$ cat config.mk
export PLATFORM = ihp-sg13g2
export DESIGN_NAME = fpu_issue_ctrl_flat
export DESIGN_NICKNAME = d
export VERILOG_FILES = /design/src/rtl/fpu_issue_ctrl_pkg.sv /design/src/rtl/fpu_issue_ctrl_if.sv /design/src/rtl/fpu_sb_match.sv /design/src/rtl/fpu_issue_ctrl.sv /design/src/flat_wrapper.sv
export SDC_FILE = /design/constraint.sdc
export NUM_CORES = 1
export LEC_CHECK = 0
export ABC_AREA = 1
export BUFFER_PORTS_ARGS = -buffer_cell sg13g2_buf_1
export CAP_MARGIN = 5
export CORE_AREA = 17 17 132 135
export DETAILED_ROUTE_END_ITERATION = 10
export DIE_AREA = 0 0 149 152
export GPL_ROUTABILITY_DRIVEN = 0
export PLACE_DENSITY = 0.75
export SLEW_MARGIN = 40
export SYNTH_ARGS = -nofsm -noshare
export SYNTH_HDL_FRONTEND = slang
export SYNTH_SLANG_ARGS = --single-unit
$ cat constraint.sdc
create_clock -name clk -period 4.1 [get_ports clk]
set_clock_uncertainty 0.2 [all_clocks]
set_input_delay 1.23 -clock clk [delete_from_list [all_inputs] [get_ports clk]]
set_output_delay 1.23 -clock clk [all_outputs]
set_load 0.05 [all_outputs]
$ cat src/rtl/fpu_issue_ctrl_pkg.sv
// Shared FP pipeline definitions: scoreboard geometry, op latencies and the
// slot record tracked for every in-flight FP instruction.
package fpu_pkg;

   localparam int DEPTH = 4;  // stages to writeback, also the longest latency
   localparam int REG_W = 5;  // FP register index width
   localparam int LAT_W = 3;  // latency field width on the decode side
   localparam int REM_W = 3;  // remaining-latency field width in a slot

   localparam logic [LAT_W-1:0] LAT_CVIF = 3'd2;
   localparam logic [LAT_W-1:0] LAT_LOAD = 3'd3;
   localparam logic [LAT_W-1:0] LAT_ADSB = 3'd3;
   localparam logic [LAT_W-1:0] LAT_MULT = 3'd4;

   localparam logic [REM_W-1:0] REM_ZERO = 3'd0;
   localparam logic [REM_W-1:0] REM_ONE  = 3'd1;

   typedef struct packed {
      logic             valid;
      logic             wr;
      logic [REG_W-1:0] rd;
      logic [REM_W-1:0] rem;
   } slot_t;

   // Slot 1 is the youngest entry, slot DEPTH is the writeback stage.
   typedef slot_t [DEPTH:1] sb_t;

   localparam slot_t SLOT_BUBBLE = '{valid: 1'b0, wr: 1'b0,
                                     rd: {REG_W{1'b0}}, rem: {REM_W{1'b0}}};

   // Latency 0 behaves as 1 and anything beyond DEPTH is clamped; the slot
   // stores latency-1 because it is loaded one edge after issue.
   function automatic logic [REM_W-1:0] lat_to_rem(input logic [LAT_W-1:0] lat);
      logic [REM_W-1:0] rem_s;
      if (lat == 3'd0) begin
         rem_s = REM_ZERO;
      end else if (lat > LAT_W'(DEPTH)) begin
         rem_s = REM_W'(DEPTH - 1);
      end else begin
         rem_s = lat - 3'd1;
      end
      return rem_s;
   endfunction

endpackage

$ cat src/rtl/fpu_issue_ctrl_if.sv
// Decoder-to-issue-controller bundle: decoded instruction, flush, issue/stall
// handshake, writeback port and performance counter.
interface fpu_issue_ctrl_if #(
   parameter int CNT_W = 32
);
   import fpu_pkg::*;

   logic             in_valid;
   logic [REG_W-1:0] in_rd;
   logic [REG_W-1:0] in_rs1;
   logic [REG_W-1:0] in_rs2;
   logic             in_use_rs1;
   logic             in_use_rs2;
   logic             in_reg_write;
   logic [LAT_W-1:0] in_lat;
   logic             flush;
   logic             issue;
   logic             stall;
   logic             wb_en;
   logic [REG_W-1:0] wb_rd;
   logic             busy;
   logic [CNT_W-1:0] stall_cnt;

   modport master (
      output in_valid, in_rd, in_rs1, in_rs2, in_use_rs1, in_use_rs2,
             in_reg_write, in_lat, flush,
      input  issue, stall, wb_en, wb_rd, busy, stall_cnt
   );

   modport slave (
      input  in_valid, in_rd, in_rs1, in_rs2, in_use_rs1, in_use_rs2,
             in_reg_write, in_lat, flush,
      output issue, stall, wb_en, wb_rd, busy, stall_cnt
   );

endinterface

$ cat src/rtl/fpu_sb_match.sv
// Youngest-producer finder for one source operand. The forwarding network
// always picks the youngest writer of a register, so only that slot decides
// whether the operand is ready.
module fpu_sb_match
   import fpu_pkg::*;
(
   input  sb_t              sb,
   input  logic [REG_W-1:0] rs,
   input  logic             use_rs,
   output logic             hazard
);

   logic hit_s;

   // Walk from oldest to youngest so the youngest match overwrites the result.
   always_comb begin
      hit_s = 1'b0;
      for (int k = DEPTH; k >= 1; k--) begin
         if (sb[k].valid && sb[k].wr && (sb[k].rd == rs)) begin
            hit_s = (sb[k].rem != REM_ZERO);
         end else begin
            hit_s = hit_s;
         end
      end
   end

   assign hazard = use_rs & hit_s;

endmodule

$ cat src/rtl/fpu_issue_ctrl.sv
// FP issue and hazard controller: a shifting scoreboard of in-flight
// instructions, RAW stall generation, fixed-stage writeback and a saturating
// stall-cycle counter.
module fpu_issue_ctrl
   import fpu_pkg::*;
#(
   parameter int CNT_W = 32
) (
   input logic             clk,
   input logic             rst,
   fpu_issue_ctrl_if.slave bus
);

   localparam logic [CNT_W-1:0] CNT_MAX = {CNT_W{1'b1}};
   localparam logic [CNT_W-1:0] CNT_ONE = {{(CNT_W-1){1'b0}}, 1'b1};

   sb_t              sb_r;
   sb_t              sb_nxt_s;
   logic             haz_rs1_s;
   logic             haz_rs2_s;
   logic             stall_s;
   logic             issue_s;
   logic             busy_s;
   logic [CNT_W-1:0] cnt_r;

   fpu_sb_match u_match_rs1 (
      .sb     (sb_r),
      .rs     (bus.in_rs1),
      .use_rs (bus.in_use_rs1),
      .hazard (haz_rs1_s)
   );

   fpu_sb_match u_match_rs2 (
      .sb     (sb_r),
      .rs     (bus.in_rs2),
      .use_rs (bus.in_use_rs2),
      .hazard (haz_rs2_s)
   );

   // A stall only blocks the presented instruction; flush additionally kills it.
   assign stall_s = bus.in_valid & (haz_rs1_s | haz_rs2_s);
   assign issue_s = bus.in_valid & ~stall_s & ~bus.flush;

   // Next scoreboard image: new entry or bubble in slot 1, everything else
   // moves one stage older with its remaining latency counting down to zero.
   always_comb begin
      sb_nxt_s = sb_r;
      if (issue_s) begin
         sb_nxt_s[1] = '{valid: 1'b1, wr: bus.in_reg_write, rd: bus.in_rd,
                         rem: lat_to_rem(bus.in_lat)};
      end else begin
         sb_nxt_s[1] = SLOT_BUBBLE;
      end
      for (int k = 2; k <= DEPTH; k++) begin
         sb_nxt_s[k] = sb_r[k-1];
         if (sb_r[k-1].rem != REM_ZERO) begin
            sb_nxt_s[k].rem = sb_r[k-1].rem - REM_ONE;
         end else begin
            sb_nxt_s[k].rem = REM_ZERO;
         end
      end
   end

   // Scoreboard register; flush empties every slot in one edge.
   always_ff @(posedge clk or posedge rst) begin
      if (rst) begin
         sb_r <= {DEPTH{SLOT_BUBBLE}};
      end else if (bus.flush) begin
         sb_r <= {DEPTH{SLOT_BUBBLE}};
      end else begin
         sb_r <= sb_nxt_s;
      end
   end

   // Count cycles lost to RAW hazards, sticking at all-ones.
   always_ff @(posedge clk or posedge rst) begin
      if (rst) begin
         cnt_r <= {CNT_W{1'b0}};
      end else if (stall_s && !bus.flush && (cnt_r != CNT_MAX)) begin
         cnt_r <= cnt_r + CNT_ONE;
      end
   end

   // Any live slot means the pipeline still has work in flight.
   always_comb begin
      busy_s = 1'b0;
      for (int k = 1; k <= DEPTH; k++) begin
         if (sb_r[k].valid) begin
            busy_s = 1'b1;
         end else begin
            busy_s = busy_s;
         end
      end
   end

   assign bus.stall     = stall_s;
   assign bus.issue     = issue_s;
   assign bus.busy      = busy_s;
   assign bus.stall_cnt = cnt_r;
   // The writeback stage is itself a register, so these are flop outputs.
   assign bus.wb_en     = sb_r[DEPTH].valid & sb_r[DEPTH].wr;
   assign bus.wb_rd     = sb_r[DEPTH].rd;

endmodule

$ cat src/flat_wrapper.sv
// flat-port wrapper written by rule: the top's interface ports become plain ports
module fpu_issue_ctrl_flat import fpu_pkg::*;
#(
   parameter int CNT_W = 32
)
  (clk, rst, bus_in_valid, bus_in_rd, bus_in_rs1, bus_in_rs2, bus_in_use_rs1, bus_in_use_rs2, bus_in_reg_write, bus_in_lat, bus_flush, bus_issue, bus_stall, bus_wb_en, bus_wb_rd, bus_busy, bus_stall_cnt);
  fpu_issue_ctrl_if #(.CNT_W(CNT_W)) bus_i ();
  input logic clk;
  input logic rst;
  input wire logic [$bits(bus_i.in_valid)-1:0] bus_in_valid;
  input wire logic [$bits(bus_i.in_rd)-1:0] bus_in_rd;
  input wire logic [$bits(bus_i.in_rs1)-1:0] bus_in_rs1;
  input wire logic [$bits(bus_i.in_rs2)-1:0] bus_in_rs2;
  input wire logic [$bits(bus_i.in_use_rs1)-1:0] bus_in_use_rs1;
  input wire logic [$bits(bus_i.in_use_rs2)-1:0] bus_in_use_rs2;
  input wire logic [$bits(bus_i.in_reg_write)-1:0] bus_in_reg_write;
  input wire logic [$bits(bus_i.in_lat)-1:0] bus_in_lat;
  input wire logic [$bits(bus_i.flush)-1:0] bus_flush;
  output wire logic [$bits(bus_i.issue)-1:0] bus_issue;
  output wire logic [$bits(bus_i.stall)-1:0] bus_stall;
  output wire logic [$bits(bus_i.wb_en)-1:0] bus_wb_en;
  output wire logic [$bits(bus_i.wb_rd)-1:0] bus_wb_rd;
  output wire logic [$bits(bus_i.busy)-1:0] bus_busy;
  output wire logic [$bits(bus_i.stall_cnt)-1:0] bus_stall_cnt;
  assign bus_i.in_valid = bus_in_valid;
  assign bus_i.in_rd = bus_in_rd;
  assign bus_i.in_rs1 = bus_in_rs1;
  assign bus_i.in_rs2 = bus_in_rs2;
  assign bus_i.in_use_rs1 = bus_in_use_rs1;
  assign bus_i.in_use_rs2 = bus_in_use_rs2;
  assign bus_i.in_reg_write = bus_in_reg_write;
  assign bus_i.in_lat = bus_in_lat;
  assign bus_i.flush = bus_flush;
  assign bus_issue = bus_i.issue;
  assign bus_stall = bus_i.stall;
  assign bus_wb_en = bus_i.wb_en;
  assign bus_wb_rd = bus_i.wb_rd;
  assign bus_busy = bus_i.busy;
  assign bus_stall_cnt = bus_i.stall_cnt;
  fpu_issue_ctrl #(.CNT_W(CNT_W)) u_core (.clk(clk), .rst(rst), .bus(bus_i));
endmodule
==> tab_implementation.tex <==
\begin{tabular}{lr}
\hline
Metric & Value \\
\hline
\multicolumn{2}{l}{\textbf{Run status}} \\
Run status & finished with violations \\
Failing checks & max-fanout violations \\
\multicolumn{2}{l}{\textbf{Logic synthesis}} \\
Number of distinct library cells after synthesis & 29 \\
Post-synthesis instance area & around 0.0067 mm2 \\
Synth cell count leaders & 71 x sg13g2\_dfrbpq\_1, 60 x sg13g2\_inv\_1, 58 x sg13g2\_nand2\_1, 39 x sg13g2\_nor2\_1, 35 x sg13g2\_xnor2\_1 \\
Top cell type by total area after synthesis & sg13g2\_dfrbpq\_1 \\
Net count after synthesis & 452 \\
Primary FF master, synth & sg13g2\_dfrbpq\_1 \\
Area share of the leading cell type in the synthesized netlist & between 50\% and 60\% \\
Number of flip-flops and latches in the synthesized netlist & about 70 \\
Count leader, synth & sg13g2\_dfrbpq\_1 \\
Sequential share of the synthesized area & a little over half \\
Average instance area after synthesis & 15.58 um2 \\
Synth area leaders & sg13g2\_dfrbpq\_1 52\%, sg13g2\_xnor2\_1 7.6\%, sg13g2\_nand2\_1 6.3\% \\
Cell count after synthesis & around 430 \\
Count of warnings emitted by yosys & 1 \\
\multicolumn{2}{l}{\textbf{Pwr}} \\
Maximum vdd ir drop & 2553 uV \\
Leak Pwr & 370.3 nW \\
Power Total & roughly 1.5 mW \\
Pwr/cell area & a little under 200 mW/mm2 \\
\multicolumn{2}{l}{\textbf{Placement}} \\
Port buffer count & 65 \\
Total cell area at the placement stage & just over 0.007 mm2 \\
Inst Count DP & about 500 \\
Estimated wirelength of the detail-placed design & 9435 um \\
\multicolumn{2}{l}{\textbf{GRT}} \\
Number of antenna violations at the first check in global routing & 0 \\
Sum of overflow across all layers after global routing & 0 \\
Pin count of the biggest net entering global routing & 17 \\
All-Layer GR Usage & $\sim$7.5\% \\
Wire length of the first global-routing pass & slightly below 20000 um \\
Number of global-route vias before repair & between 3000 and 4000 \\
\multicolumn{2}{l}{\textbf{Timing}} \\
Min cycle time layout & 3.924 ns \\
Transition at the pin with the smallest max-transition slack & around 0.28 ns \\
Final hold violation count & 0 \\
Aggregate negative setup slack & 0 ns \\
Number of setup violations in the final report & 0 \\
Relative slew slack & approximately 90\% \\
RSZ-0062 raised after global routing & no \\
Max-fanout violation count & 1 \\
Max-slew violations & 0 \\
Achievable Freq & 254.9 MHz \\
Final cycle utilization of the critical path & 95.70\% \\
\multicolumn{2}{l}{\textbf{Drt}} \\
Via Count & roughly 3000 \\
WL final & roughly 12000 um \\
Pre-Repair DR Iteration Count & 4 \\
Detail-routed via count per cell & roughly 5.8 \\
Detailed router's first-iteration violation count & 148 \\
Antenna Nets Post-Route & 0 \\
Metal4 WL post-DR & between 400 and 500 um \\
Metal2 Wirelength & about 6500 um \\
Wire per inst & around 22 um \\
Total DRC errors in the routed layout & 0 \\
Metal3 wirelength from detailed routing & 4820 um \\
\multicolumn{2}{l}{\textbf{Floorplan}} \\
Number of rows in the core area & 30 \\
Number of well taps & 0 \\
Die area & approximately 0.023 mm2 \\
Chip width & $\sim$150 um \\
Initial Util & about half \\
Die height & between 150 and 200 um \\
I/O pin cnt & 66 \\
Core area & 0.01301 mm2 \\
\multicolumn{2}{l}{\textbf{Min path}} \\
Path category of the worst min-delay check & reg2reg \\
\multicolumn{2}{l}{\textbf{Critical path}} \\
Maximum fanout along the worst path & 5 \\
Required time of the worst setup path & 2.67 ns \\
Crit Path Category & in2out \\
Crit path launch type & input port \\
Kind of end point of the critical path & primary output \\
CP arrival & roughly 2.5 ns \\
\multicolumn{2}{l}{\textbf{Clock network}} \\
CTS Buffer Depth & 2 \\
Clock latency at the later pin of the worst-skew pair & $\sim$0.33 ns \\
Clock transition at the register clock pins on the worst setup and hold paths after CTS & roughly 0.03 ns \\
Post-CTS setup-driven buffer insertion count & 0 \\
Number of gates given a new drive strength after cts & 0 \\
Root buffer selected by CTS & sg13g2\_buf\_4 \\
CTS tree & built \\
Number of buffers added by the clock tree synthesis step & 17 \\
Number of clock sinks seen by CTS & 71 \\
H-tree depth & 4 \\
Post-CTS Hold Buffers & 0 \\
\multicolumn{2}{l}{\textbf{Job}} \\
Count of maximum capacitance violations & 0 \\
\multicolumn{2}{l}{\textbf{Layout}} \\
Non-Filler Cell Area, Final & around 0.0076 mm2 \\
Fin cells & roughly 530 \\
Final net count & 543 \\
Number of inserted diodes & 0 \\
Area delta synth->final & 14.37\% \\
FILL cells & 713 \\
Layout cell share with drive strength beyond 1 & under 10\% \\
\hline
\end{tabular}
power by group:
group / internal [mW] / switching, mW
logic: 0.0180 / 0.0361
registers: 0.946 / 0.00450
clock network: 0.300 / 0.188
registers in the layout, indices dropped and copies added (netlist names):
signal	count
u_core.sb_r	13
u_core.bus.wb_rd	5
u_core.sb_nxt_s	21
u_core.bus.stall_cnt	32
per-stage QoR:
stage          util [%]  setup WS, ns  hold slack (ns)
6_report          58.49        0.1763          0.05457
5_1_grt           58.49      0.009131          0.06791
4_1_cts           58.48        0.1150          0.05494
3_5_place_dp      55.09        0.1235          0.04603
3_3_place_gp      55.09        0.1788          0.04083
2_1_floorplan         -        0.3914          0.03528
layer usage:
| layer | vias to the layer above | GRT usage, % | part of all wire (%) |
|---|---|---|---|
| Metal5 | - | 0 | 0.059 |
| Metal4 | 2 | 0.2350 | 4.2 |
| Metal3 | 87 | 11.00 | 41 |
| Metal2 | 1304 | 19.66 | 55 |
| Metal1 | 1640 | - | - |
worst max-delay path, cell delays in order:
cell,delay [ns]
sg13g2_buf_1,0.11
sg13g2_inv_1,0.08
sg13g2_nor2_1,0.05
sg13g2_nor4_1,0.17
sg13g2_nand4_1,0.17
sg13g2_and2_1,0.12
sg13g2_o21ai_1,0.05
sg13g2_nand3_1,0.09
sg13g2_nand3_1,0.07
sg13g2_nand2_1,0.07
sg13g2_nor2b_1,0.10
sg13g2_buf_2,0.18
kinds of logic (layout without fill, tap and decap cells):
logic type      count (synthesis)  in the layout  synth area share [%]
xor+xnor                       40             40                 8.727
simple gates                  178            178                 22.96
compound gates                 62             62                 9.240
other cells                     1              1                0.1091
flops                          71             71                 52.28
buf+inv                        75            173                 6.682
worst paths after layout:
kind | slack, ns | endpoint | start | cells past startpoint
setup / recovery | 0.18 | bus_issue | bus_in_rs1[0] | 12
setup reg to reg | 1.37 | u_core.bus.stall_cnt[6] | u_core.bus.stall_cnt[0] | 16
max in group asynchronous | 1.92 | u_core.sb_r[10] | rst | 5
hold reg to reg | 0.05 | u_core.sb_r[10] | u_core.sb_r[0] | 1
hold / removal | 0.05 | u_core.sb_r[10] | u_core.sb_r[0] | 1
min in group asynchronous | 0.99 | u_core.sb_nxt_s[28] | rst | 2
placed cells by master, fill, tap and decap left out, types with 2 or more instances in the layout:
master / n
sg13g2_nand3_1: 13
sg13g2_nor3_1: 14
sg13g2_buf_1: 85
sg13g2_inv_1: 69
sg13g2_nand2_2: 2
sg13g2_nor4_2: 2
sg13g2_dfrbpq_1: 71
sg13g2_nor2_2: 2
sg13g2_nand4_1: 17
sg13g2_o21ai_1: 34
sg13g2_xor2_1: 5
sg13g2_xnor2_1: 35
sg13g2_nor4_1: 2
sg13g2_a221oi_1: 6
sg13g2_buf_8: 16
sg13g2_nand2b_1: 3
sg13g2_a21oi_1: 12
sg13g2_a22oi_1: 9
sg13g2_nand2_1: 58
sg13g2_nor2_1: 39
sg13g2_nor2b_1: 15
sg13g2_and2_1: 5
sg13g2_and3_1: 3
layout make-up:
class	count	area [um2]	share of cell area (%)
Timing Repair Buffer	86	626.0	8.226
Sequential cell	71	3478	45.71
Multi-Input combinational cell	280	2723	35.79
Tie cell	1	7.258	0.09537
Inverter	61	333.9	4.387
Clock buffer	17	391.9	5.150
Clock inverter	9	48.99	0.6438
Power figures use the tool's default switching activity.
